--- src/rtl/sc_fifo_ext.sv ---
`default_nettype none
// ============================================================================
// Module   : sc_fifo_ext
// Purpose  : Single-clock show-ahead FIFO. Storage is a synchronous-read RAM
//            plus one output register. A one-word look-ahead RAM read keeps
//            throughput at one word per cycle.
// Options  : SC_FIFO_ERR_FLAGS_EN - adds sticky overflow_o / underflow_o.
// Revision : 1.0 - initial release
// ============================================================================
module sc_fifo_ext #(
   parameter int DATA_WIDTH   = 8,
   parameter int WORDS_AMOUNT = 8,
   parameter int ADDR_WIDTH   = $clog2(WORDS_AMOUNT),
   parameter int AF_LEVEL     = WORDS_AMOUNT - 2,
   parameter int AE_LEVEL     = 2
) (
   input  logic                  clk_i,
   input  logic                  rst_i,
   input  logic [DATA_WIDTH-1:0] wr_data_i,
   input  logic                  wr_i,
   input  logic                  rd_i,
   input  logic                  flush_i,
   output logic [DATA_WIDTH-1:0] rd_data_o,
   output logic [ADDR_WIDTH:0]   used_words_o,
   output logic                  full_o,
   output logic                  empty_o,
   output logic                  almost_full_o,
   output logic                  almost_empty_o
`ifdef SC_FIFO_ERR_FLAGS_EN
   ,
   output logic                  overflow_o,
   output logic                  underflow_o
`endif
);

   localparam int                PTR_W     = ADDR_WIDTH + 1;
   localparam logic [PTR_W-1:0]  C_ONE     = {{(PTR_W-1){1'b0}}, 1'b1};
   localparam logic [PTR_W-1:0]  C_WORDS   = PTR_W'(WORDS_AMOUNT);
   localparam logic [PTR_W-1:0]  C_AF_LVL  = PTR_W'(AF_LEVEL);
   localparam logic [PTR_W-1:0]  C_AE_LVL  = PTR_W'(AE_LEVEL);

   // Storage and pipeline state
   logic [DATA_WIDTH-1:0] mem_q [WORDS_AMOUNT];
   logic [DATA_WIDTH-1:0] ram_rd_q;
   logic [DATA_WIDTH-1:0] out_q, out_d;
   logic                  out_vld_q, out_vld_d;
   logic                  ram_vld_q, ram_vld_d;
   logic [PTR_W-1:0]      wr_ptr_q, wr_ptr_d;
   logic [PTR_W-1:0]      rd_ptr_q, rd_ptr_d;
   logic [PTR_W-1:0]      used_q, used_d;

   logic                  wr_acc;
   logic                  rd_acc;
   logic                  load;
   logic                  ram_we;
   logic [ADDR_WIDTH-1:0] rd_addr;

   // Outputs decode registered state only
   assign rd_data_o      = out_q;
   assign used_words_o   = used_q;
   assign full_o         = (used_q == C_WORDS);
   assign empty_o        = ~out_vld_q;
   assign almost_full_o  = (used_q >= C_AF_LVL);
   assign almost_empty_o = (used_q <= C_AE_LVL);

   // Next-state: accept requests, refill the output register, track occupancy
   always_comb begin
      wr_ptr_d  = wr_ptr_q;
      rd_ptr_d  = rd_ptr_q;
      used_d    = used_q;
      out_d     = out_q;
      out_vld_d = out_vld_q;

      wr_acc = wr_i & ~full_o;
      rd_acc = rd_i & out_vld_q;
      // ram_rd_q already holds the word at rd_ptr when ram_vld_q is set, so
      // the output register can refill in the same cycle it is consumed.
      load   = ram_vld_q & (~out_vld_q | rd_acc);

      if (wr_acc) begin
         wr_ptr_d = wr_ptr_q + C_ONE;
      end

      if (load) begin
         rd_ptr_d  = rd_ptr_q + C_ONE;
         out_d     = ram_rd_q;
         out_vld_d = 1'b1;
      end else if (rd_acc) begin
         out_vld_d = 1'b0;
      end

      if (wr_acc && !rd_acc) begin
         used_d = used_q + C_ONE;
      end else if (!wr_acc && rd_acc) begin
         used_d = used_q - C_ONE;
      end

      // Look-ahead address: fetch the word that will be at the head of RAM
      // after this edge. The fetched word is usable only if it was written
      // before this edge (read-during-write returns old data).
      rd_addr   = rd_ptr_d[ADDR_WIDTH-1:0];
      ram_vld_d = (rd_ptr_d != wr_ptr_q);
      ram_we    = wr_acc & ~flush_i;

      if (flush_i) begin
         wr_ptr_d  = '0;
         rd_ptr_d  = '0;
         used_d    = '0;
         out_vld_d = 1'b0;
         ram_vld_d = 1'b0;
      end
   end

   // RAM: write port and registered look-ahead read port, no reset
   always_ff @(posedge clk_i) begin
      if (ram_we) begin
         mem_q[wr_ptr_q[ADDR_WIDTH-1:0]] <= wr_data_i;
      end
      ram_rd_q <= mem_q[rd_addr];
   end

   // Control registers with synchronous active-low reset
   always_ff @(posedge clk_i) begin
      if (!rst_i) begin
         wr_ptr_q  <= '0;
         rd_ptr_q  <= '0;
         used_q    <= '0;
         out_q     <= '0;
         out_vld_q <= 1'b0;
         ram_vld_q <= 1'b0;
      end else begin
         wr_ptr_q  <= wr_ptr_d;
         rd_ptr_q  <= rd_ptr_d;
         used_q    <= used_d;
         out_q     <= out_d;
         out_vld_q <= out_vld_d;
         ram_vld_q <= ram_vld_d;
      end
   end

`ifdef SC_FIFO_ERR_FLAGS_EN
   logic ovf_q;
   logic udf_q;

   assign overflow_o  = ovf_q;
   assign underflow_o = udf_q;

   // Sticky error flags: set on rejected requests, cleared by reset or flush
   always_ff @(posedge clk_i) begin
      if (!rst_i || flush_i) begin
         ovf_q <= 1'b0;
         udf_q <= 1'b0;
      end else begin
         if (wr_i && full_o) begin
            ovf_q <= 1'b1;
         end
         if (rd_i && empty_o) begin
            udf_q <= 1'b1;
         end
      end
   end
`endif

endmodule
`default_nettype wire

--- config.mk ---
export PLATFORM = asap7
export DESIGN_NAME = sc_fifo_ext
export DESIGN_NICKNAME = d
export VERILOG_FILES = /design/src/rtl/sc_fifo_ext.sv
export SDC_FILE = /design/constraint.sdc
export NUM_CORES = 1
export LEC_CHECK = 0
export BUFFER_PORTS_ARGS = -buffer_cell BUFx2_ASAP7_75t_R
export CAP_MARGIN = 20
export CORE_MARGIN = 1
export CORE_UTILIZATION = 60
export CORNER = BC
export DETAILED_ROUTE_END_ITERATION = 6
export PLACE_DENSITY_LB_ADDON = 0.15
export SYNTH_ARGS = -nofsm -noshare
export SYNTH_HDL_FRONTEND = slang
export SYNTH_SLANG_ARGS = --single-unit
--- constraint.sdc ---
# times in ps, capacitances in fF
create_clock -name clk_i -period 640 [get_ports clk_i]
set_input_delay 32 -clock clk_i [delete_from_list [all_inputs] [get_ports clk_i]]
set_output_delay 32 -clock clk_i [all_outputs]
set_load 0.5 [all_outputs]
==> results of run 1 <==
## flip-flops by register name, summed over array words and instances, names as in the netlist
register / count
mem_q: 64
out_vld_q: 1
ram_rd_q: 8
ram_vld_q: 1
rd_data_o: 8
rd_ptr_q: 4
used_words_o: 4
wr_ptr_q: 4
## repair_timing
item	4_1_cts	5_1_grt
hold endpoints to repair	0	26
setup endpoints to repair	0	0
setup buffers	0	0
hold buffers	0	8
## metal layers
layer,vias up,global-route usage
M7,-,0
M6,0,0
M5,0,0.0213
M4,26,0.0209
M3,196,0.179
M2,2189,0.203
M1,1605,-
## cells in the mapped netlist
| cell | count |
|---|---|
| AND3x1 | 27 |
| BUFx6f | 7 |
| NAND2x1 | 32 |
| XNOR2x2 | 9 |
| INVx1 | 22 |
| AND2x2 | 25 |
| OR5x1 | 2 |
| BUFx4f | 1 |
| AND4x1 | 1 |
| NOR2x2 | 8 |
| OA211x2 | 27 |
| OA22x2 | 2 |
| OR4x1 | 6 |
| AOI21x1 | 1 |
| DFFHQNx1 | 94 |
| XOR2x2 | 3 |
| OA21x2 | 24 |
| FAx1 | 1 |
| NAND3x1 | 1 |
| BUFx2 | 10 |
| AOI22x1 | 1 |
| XNOR2x1 | 1 |
| BUFx3 | 12 |
| OR4x2 | 1 |
| OR2x4 | 1 |
| OR2x2 | 2 |
| OAI21x1 | 3 |
| AO21x1 | 64 |
| AO221x2 | 2 |
| AO221x1 | 12 |
| NOR2x1 | 50 |
| OR3x1 | 6 |
## power by group through the flow
stage	clock network (W)	registers, W	logic [W]
floorplan	0	0.000270	0.0000536
global placement	0	0.000272	0.0000598
detailed placement	0	0.000272	0.0000604
CTS	0.000143	0.000263	0.0000608
global route	0.000149	0.000264	0.0000648
finish	0.000143	0.000263	0.0000619
## cells by family after synthesis
| kind of cell | Yosys count | synth area share |
|---|---|---|
| XOR/XNOR | 13 | 0.0335 |
| adder cells (fa/ha/maj) | 1 | 0.00326 |
| flip-flops | 94 | 0.437 |
| AO/OA/AOI/OAI | 136 | 0.226 |
| AND/OR/NAND/NOR | 162 | 0.238 |
| buffers and inverters | 52 | 0.0619 |
## worst paths after layout
| kind | startpoint | end | cells after the start |
|---|---|---|---|
| setup / recovery | out_vld_q | ram_rd_q[7] | 6 |
| hold / removal | wr_i | wr_ptr_q[0] | 4 |
| setup reg to reg | out_vld_q | ram_rd_q[7] | 6 |
| hold reg to reg | mem_q[7][6] | mem_q[7][6] | 2 |
## per-stage QoR
step                      power, W   util
after floorplan           0.000323      -
after global routing      0.000479  0.655
final                     0.000468  0.655
after CTS                 0.000467  0.649
after detailed placement  0.000332  0.631
after global placement    0.000332  0.631
## tightest hold or removal path: stages
cell	delay, ps
BUFx2	12
OAI21x1	8
NAND2x1	6
AND3x1	12
## area by class of cell
| class | count | area share |
|---|---|---|
| sequential | 94 | 0.413 |
| clock buffer | 14 | 0.0252 |
| clock inverter | 2 | 0.00307 |
| multi-input combinational | 312 | 0.473 |
| tap | 74 | 0.0325 |
| timing repair buffer | 36 | 0.0395 |
| inverter | 22 | 0.0145 |
==> flow_summary.json, run 1 <==
{
  "status": "finished, final reports clean",
  "die_w_um": 12.2,
  "drt_wl_total_um": 1060,
  "ios": 29,
  "avgRoutedWirePerCell_um": 1.91,
  "core_um2": 101,
  "worst_pin_slew_ps": 180,
  "place_inst": 530,
  "finalNonFillerCells": 554,
  "slew_viol_final": 0,
  "hpwl_um": 681,
  "grt_pass1_vias": 3635,
  "tns_ps": 0,
  "clock_sinks": 94,
  "clockBufferDepth": 2,
  "arrival_ps": 405,
  "place_area_um2": 64.0,
  "vias": 4016,
  "synth_area_leaders": "DFFHQNx1 44%, AO21x1 8.9%, NOR2x1 7.0%, OA211x2 5.0%, NAND2x1 4.5%",
  "nFillCells": 541,
  "diodes": 0,
  "yosysUniqueCellTypes": 32,
  "syn2layout_area_growth_pct": 5.98,
  "die_area_um2": 149,
  "wl_m4_um": 77,
  "cp_top_family": "simple AND/OR/NAND/NOR gates",
  "endpoint_kind": "flop",
  "regArea_um2": 27.4,
  "dr.first_iter.drc_count": 103,
  "p_int_w": 0.000350,
  "wl_m3_um": 517,
  "path_buf_inv": 0,
  "yosysSeqAreaShare": 0.437,
  "fin_hold_ws_ps": 6.20,
  "final_cell_mix": "94 x DFFHQNx1, 64 x AO21x1, 50 x NOR2x1, 45 x BUFx2, 32 x NAND2x1",
  "stdcell_area_um2": 66.4,
  "required_ps": 690,
  "slew_headroom": 0.436,
  "rrSetupSlack_ps": 285,
  "p_clk_frac": 0.305,
  "critPathKind": "flop to flop",
  "maxCapViolCount": 0,
  "period_share": 0.554,
  "skew_ps": 5.32,
  "slowest_stage": "NAND2x1",
  "worstSkewPairLatency_ps": 50,
  "place_ws_ps": 291,
  "ys_ff_latch": 94,
  "timing.fmax_mhz": 2820,
  "topRoutingLayerUsed": "M5",
  "mostFrequentLayoutCell": "DFFHQNx1",
  "grt_overflow": 0,
  "first_pass_iters": 4,
  "cp_common_cell": "NOR2x2",
  "syn_inst": 458,
  "cp-start-kind": "flop",
  "grt_max_degree": 36,
  "setup-violations-final": 0,
  "syn_area_um2": 62.7,
  "post_drt_via_cell_ratio": 7.25,
  "power_leakage_nw": 42.4,
  "die_y_um": 12.2,
  "power_switching_w": 0.000117,
  "row_count": 37,
  "yosysTopAreaCellShare": 0.437,
  "setup_ws_ps": 285,
  "path_clk_slew_ps": 35,
  "hold_violations": 0,
  "cts_tree": "done",
  "cts_repair_resize_count": 0,
  "fin_crit_ps": 355,
  "portBuffers": 28,
  "cts_buffers": 9,
  "grt.total_usage": 0.0871,
  "ir_worst_vdd_uv": 2590,
  "ys_warn_count": 1,
  "p_sw_frac": 0.251,
  "min_path_type": "input pin to flop",
  "pwr-share-comb": 0.132,
  "syn-num-nets": 472,
  "path_max_fanout": 35,
  "grt_pass1_wl_um": 1690,
  "ant_nets": 0,
  "drc": 0,
  "cts_root_buffer": "BUFx2",
  "rsz0062_at_grt": "no",
  "nets": 489,
  "cp_cell_sequence": "NOR2x2 -> OR3x1 -> NAND2x1 -> AO221x2 -> OA211x2 -> NOR2x2",
  "seq_power_share": 0.563,
  "initial_core_util": 0.618,
  "multi_input_area_um2": 31.4,
  "crit_path_max_incr_delay_ps": 115,
  "routabilityCongestion": 0.533,
  "m2_length_um": 442,
  "htree_levels": 3,
  "syn_area_per_cell_um2": 0.137,
  "layout-drive-gt1-share": 0.325,
  "powerDensity_nw_per_um2": 7040,
  "synth_top_area_cell": "DFFHQNx1"
}
No activity file was read; power rests on OpenSTA's default activity.
==> run 2, diff against run 1 <==
--- a/config.mk
+++ b/config.mk
@@ -8,7 +8,7 @@
 export BUFFER_PORTS_ARGS = -buffer_cell BUFx2_ASAP7_75t_R
 export CAP_MARGIN = 20
 export CORE_MARGIN = 1
-export CORE_UTILIZATION = 60
+export CORE_UTILIZATION = 55
 export CORNER = BC
 export DETAILED_ROUTE_END_ITERATION = 6
 export PLACE_DENSITY_LB_ADDON = 0.15
==> constraint.sdc (replaced) <==
# times in ps, capacitances in fF
create_clock -name clk_i -period 288 [get_ports clk_i]
set_input_delay 14.4 -clock clk_i [delete_from_list [all_inputs] [get_ports clk_i]]
set_output_delay 14.4 -clock clk_i [all_outputs]
set_load 0.5 [all_outputs]
==> run 2 against run 1 <==
Global-route usage decreased by 0.39 points. Core utilization decreased by 4.5 points. Highest routed layer unchanged. Sequential share of layout area decreased by 1.2 points. Non-clock buffer count increased by 22. Wire length increased by 1.2%. Total power increased by 120%.
==> flow_summary.json, run 2 (same netlist as run 1, synthesis figures left out) <==
{
  "power_leakage_nw": 44.1,
  "hold_violations": 0,
  "drt_wl_total_um": 1070,
  "rsz0062_at_grt": "no",
  "endpoint_kind": "flop",
  "avgRoutedWirePerCell_um": 1.84,
  "grt.total_usage": 0.0832,
  "critPathKind": "flop to flop",
  "vias": 4053,
  "first_pass_iters": 4,
  "worst_pin_slew_ps": 110,
  "hpwl_um": 718,
  "powerDensity_nw_per_um2": 15200,
  "maxCapViolCount": 0,
  "arrival_ps": 286,
  "drc": 0,
  "mostFrequentLayoutCell": "DFFHQNx1",
  "tns_ps": 0,
  "worstSkewPairLatency_ps": 49,
  "cts_root_buffer": "BUFx4",
  "diodes": 0,
  "place_inst": 543,
  "nets": 511,
  "htree_levels": 3,
  "power_switching_w": 0.000260,
  "ctsHoldBuffers": 21,
  "syn2layout_area_growth_pct": 9.05,
  "period_share": 0.851,
  "grt_max_degree": 36,
  "ant_nets": 0,
  "post_drt_via_cell_ratio": 6.99,
  "routabilityCongestion": 0.532,
  "die_area_um2": 161,
  "p_sw_frac": 0.251,
  "die_w_um": 12.7,
  "core_um2": 112,
  "cp-start-kind": "flop",
  "largest_reg_flops": 64,
  "path_max_fanout": 16,
  "clockBufferDepth": 2,
  "p_clk_frac": 0.299,
  "required_ps": 329,
  "fin_crit_ps": 245,
  "slew_headroom": 0.655,
  "cts_repair_resize_count": 0,
  "seq_power_share": 0.563,
  "pwr-share-comb": 0.138,
  "slew_viol_final": 0,
  "finalNonFillerCells": 580,
  "grt_pass1_vias": 3638,
  "status": "finished, final reports clean",
  "die_y_um": 12.7,
  "cts_buffers": 9,
  "dr.first_iter.drc_count": 87,
  "timing.fmax_mhz": 4080,
  "grt_overflow": 0,
  "grt_pass1_wl_um": 1750,
  "p_int_w": 0.000777,
  "ir_worst_vdd_uv": 5950,
  "power.total_w": 0.00104,
  "clock_sinks": 94,
  "portBuffers": 28,
  "layout-drive-gt1-share": 0.355,
  "final_cell_mix": "94 x DFFHQNx1, 64 x AO21x1, 51 x BUFx2, 50 x NOR2x1, 32 x NAND2x1",
  "min_path_type": "input pin to flop",
  "row_count": 39,
  "post-cts-setup-buffer-count": 0,
  "initial_core_util": 0.560,
  "setup-violations-final": 0,
  "nFillCells": 590,
  "skew_ps": 3.33,
  "path_clk_slew_ps": 20,
  "cts_tree": "done",
  "ios": 29
}
run 2: changes by cell type in the layout (fill, tap and decap cells not counted), moves of 2 or more:
| cell | change |
|---|---|
| BUFx2 | +6 |
| BUFx3 | +7 |
| BUFx4 | +9 |
| BUFx4f | -3 |
| BUFx6f | +2 |
| INVx3 | +3 |
| INVx5 | -2 |
run 2: power by group through the flow:
stage	clock network (W)	logic, W	registers (W)
2_1_floorplan	0	0.000119	0.000600
3_3_place_gp	0	0.000135	0.000604
3_5_place_dp	0	0.000137	0.000604
4_1_cts	0.000312	0.000143	0.000584
5_1_grt	0.000327	0.000150	0.000586
6_report	0.000310	0.000143	0.000584
run 2: per-stage QoR:
step,setup WS (ps),cell area (µm²),hold WS [ps],utilization
2_1_floorplan,67.9,62.7,18.0,-
4_1_cts,43.2,68.4,1.85,0.610
3_3_place_gp,42.6,65.0,39.6,0.580
5_1_grt,32.7,68.4,2.15,0.610
6_report,43.0,68.4,3.32,0.610
3_5_place_dp,41.1,65.0,39.5,0.580
run 2: cell type report:
cell class	count	area [µm²]	area share
clock inverters	4	0.335	0.00491
repair buffers	58	4.48	0.0655
inverters	22	0.962	0.0141
clock buffers	12	1.50	0.0220
flip-flops and latches	94	27.4	0.401
multi-input cells	312	31.4	0.459
well taps	78	2.27	0.0333
run 2: critical path, stage by stage, from the launching register on:
cell and delay [ps]:
DFFHQNx1 51, NAND3x1 29, OA21x2 29, NAND2x1 16, OR4x1 68, NAND2x1 20
OA21x2 18
run 2: layer usage:
| metal | share of wire | track usage | wire length, µm | vias to the layer above |
|---|---|---|---|---|
| M1 | - | - | - | 1649 |
| M2 | 0.43 | 0.201 | 455 | 2185 |
| M3 | 0.48 | 0.163 | 510 | 199 |
| M4 | 0.075 | 0.0182 | 80 | 20 |
| M5 | 0.021 | 0.0248 | 22 | 0 |
| M6 | 0 | 0 | 0 | 0 |
| M7 | 0 | 0 | 0 | - |
run 2: final timing paths:
path              cells after the start            start  slack (ps)          end
setup / recovery                      6  used_words_o[2]          43  mem_q[5][4]
hold / removal                        5             wr_i           3  wr_ptr_q[0]
setup reg to reg                      6  used_words_o[2]          43  mem_q[5][4]
hold reg to reg                       2      mem_q[7][5]          45  mem_q[7][5]
==> run 3, diff against run 2 <==
--- a/config.mk
+++ b/config.mk
@@ -7,6 +7,7 @@
 export LEC_CHECK = 0
 export BUFFER_PORTS_ARGS = -buffer_cell BUFx2_ASAP7_75t_R
 export CAP_MARGIN = 20
+export CORE_ASPECT_RATIO = 0.5
 export CORE_MARGIN = 1
 export CORE_UTILIZATION = 55
 export CORNER = BC
==> run 3 against run 2 <==
Clock skew is 0.14 ps lower. Total power decreased by 4.1%. Global-route usage increased by 0.64 points. Maximum frequency decreased by 1.7%. Hold slack improved by 1.2 ps. Clock-buffer cell count is 1 lower. Die area rose by 1.6%. Register-to-register slack got worse by 4 ps. Clock power shrank 15%. Largest cell class unchanged. Cell count is 4.1% lower. Wire length up 5.7%.
==> flow_summary.json, run 3 (same netlist as run 1, synthesis figures left out) <==
{
  "path_clk_slew_ps": 19,
  "syn2layout_area_growth_pct": 7.26,
  "layout-drive-gt1-share": 0.355,
  "die_y_um": 9.55,
  "die_area_um2": 163,
  "grt_max_degree": 35,
  "wl_m4_um": 116,
  "grt_pass1_vias": 3727,
  "critPathKind": "flop to flop",
  "rrSetupSlack_ps": 39,
  "p_sw_frac": 0.259,
  "hold_violations": 0,
  "cp-start-kind": "flop",
  "ir_worst_vdd_uv": 3890,
  "vias": 4104,
  "portBuffers": 28,
  "p_int_w": 0.000737,
  "clock_sinks": 94,
  "slowest_stage": "OR4x1",
  "cts_repair_resize_count": 0,
  "cts_root_buffer": "BUFx4",
  "power_switching_w": 0.000257,
  "grt_overflow": 0,
  "cts_tree": "done",
  "wl_m3_um": 494,
  "seq_power_share": 0.588,
  "htree_levels": 3,
  "grt.total_usage": 0.0896,
  "routabilityCongestion": 0.564,
  "topRoutingLayerUsed": "M5",
  "cp_cell_sequence": "NAND3x1 -> OA21x2 -> NAND2x1 -> OR4x1 -> NAND2x1 -> OA21x2",
  "required_ps": 329,
  "cts_buffers": 9,
  "crit_path_max_incr_delay_ps": 66,
  "min_path_type": "input pin to flop",
  "m2_length_um": 500,
  "path_max_fanout": 16,
  "fin_crit_ps": 249,
  "maxCapViolCount": 0,
  "period_share": 0.866,
  "setup_ws_ps": 38.6,
  "slew_headroom": 0.650,
  "holdPathStages": 5,
  "row_count": 27,
  "core_um2": 110,
  "r2r.worst_path.cells": 6,
  "ant_nets": 0,
  "fin_hold_ws_ps": 4.56,
  "hpwl_um": 762,
  "post_drt_via_cell_ratio": 7.38,
  "powerDensity_nw_per_um2": 14800,
  "p_clk_frac": 0.265,
  "worst_pin_slew_ps": 112,
  "setup-violations-final": 0,
  "timing.fmax_mhz": 4010,
  "power_leakage_nw": 43.5,
  "pwr-share-comb": 0.147,
  "status": "finished, final reports clean",
  "final_util": 0.612,
  "largest_reg_flops": 64,
  "grt_pass1_wl_um": 1830,
  "skew_ps": 3.19,
  "diodes": 0,
  "worstSkewPairLatency_ps": 49,
  "drc": 0,
  "die_w_um": 17.1,
  "rsz0062_at_grt": "no",
  "avgRoutedWirePerCell_um": 2.03,
  "mostFrequentLayoutCell": "DFFHQNx1",
  "place_ws_ps": 40.4,
  "clockBufferDepth": 2,
  "initial_core_util": 0.571,
  "path_buf_inv": 0,
  "arrival_ps": 290,
  "cp_top_family": "simple AND/OR/NAND/NOR gates",
  "dr.first_iter.drc_count": 146,
  "power.total_w": 0.000994,
  "tns_ps": 0,
  "cp.depth": 6,
  "slew_viol_final": 0,
  "nets": 513,
  "nFillCells": 575,
  "endpoint_kind": "flop",
  "drt_wl_total_um": 1130,
  "final_cell_mix": "94 x DFFHQNx1, 64 x AO21x1, 52 x BUFx2, 50 x NOR2x1, 32 x NAND2x1",
  "ios": 29,
  "first_pass_iters": 4
}
## run 3: changes by cell type in the layout (fill, tap and decap cells not counted), sizes merged
cell,previous run,this run
BUF,70,71
INV,26,25
## run 3: worst reg2reg max path, delay by kind of cell, from the launching register on
| kind | cells | stage delay, ps |
|---|---|---|
| and+or+nand+nor | 4 | 143 |
| DFF | 1 | 51 |
| AOI/OAI and AO/OA | 2 | 48 |
## run 3: timing repair
action,CTS,global route
endpoints found under the setup margin,0,0
hold buffers,24,0
endpoints found under the hold margin,73,0
setup buffers,0,0
## run 3: final cells by class
class                           instances  area [µm²]  share of cell area
Multi-Input combinational cell        312        31.4               0.467
Sequential cell                        94        27.4               0.408
Timing Repair Buffer                   60        4.49              0.0668
Tap cell                               54        1.57              0.0234
Clock buffer                           11        1.15              0.0171
Inverter                               22       0.962              0.0143
Clock inverter                          3       0.248             0.00369
## run 3: per-stage QoR
| stage | std cells | cell area, µm² |
|---|---|---|
| 2_1_floorplan | 458 | 62.7 |
| 3_5_place_dp | 518 | 64.1 |
| 4_1_cts | 556 | 67.2 |
| 6_report | 556 | 67.2 |
| 5_1_grt | 556 | 67.2 |
| 3_3_place_gp | 518 | 64.1 |
## run 3: power groups by stage
stage                     logic, W  registers [W]  clock network, W
after floorplan           0.000119       0.000600                 0
after global placement    0.000137       0.000604                 0
after detailed placement  0.000138       0.000604                 0
after CTS                 0.000146       0.000585          0.000265
after global routing      0.000153       0.000586          0.000278
final                     0.000146       0.000584          0.000263
## run 3: routing by layer
metal,GRT usage,vias to the layer above
M7,0,-
M6,0,0
M5,0.0174,0
M4,0.0301,23
M3,0.162,227
M2,0.228,2203
M1,-,1651
## run 3: final timing paths
kind,startpoint,end
worst max-delay path,used_words_o[2],mem_q[5][1]
worst max register to register,used_words_o[2],mem_q[5][1]
worst min-delay path,wr_i,wr_ptr_q[0]
worst min register to register,mem_q[5][5],mem_q[5][5]
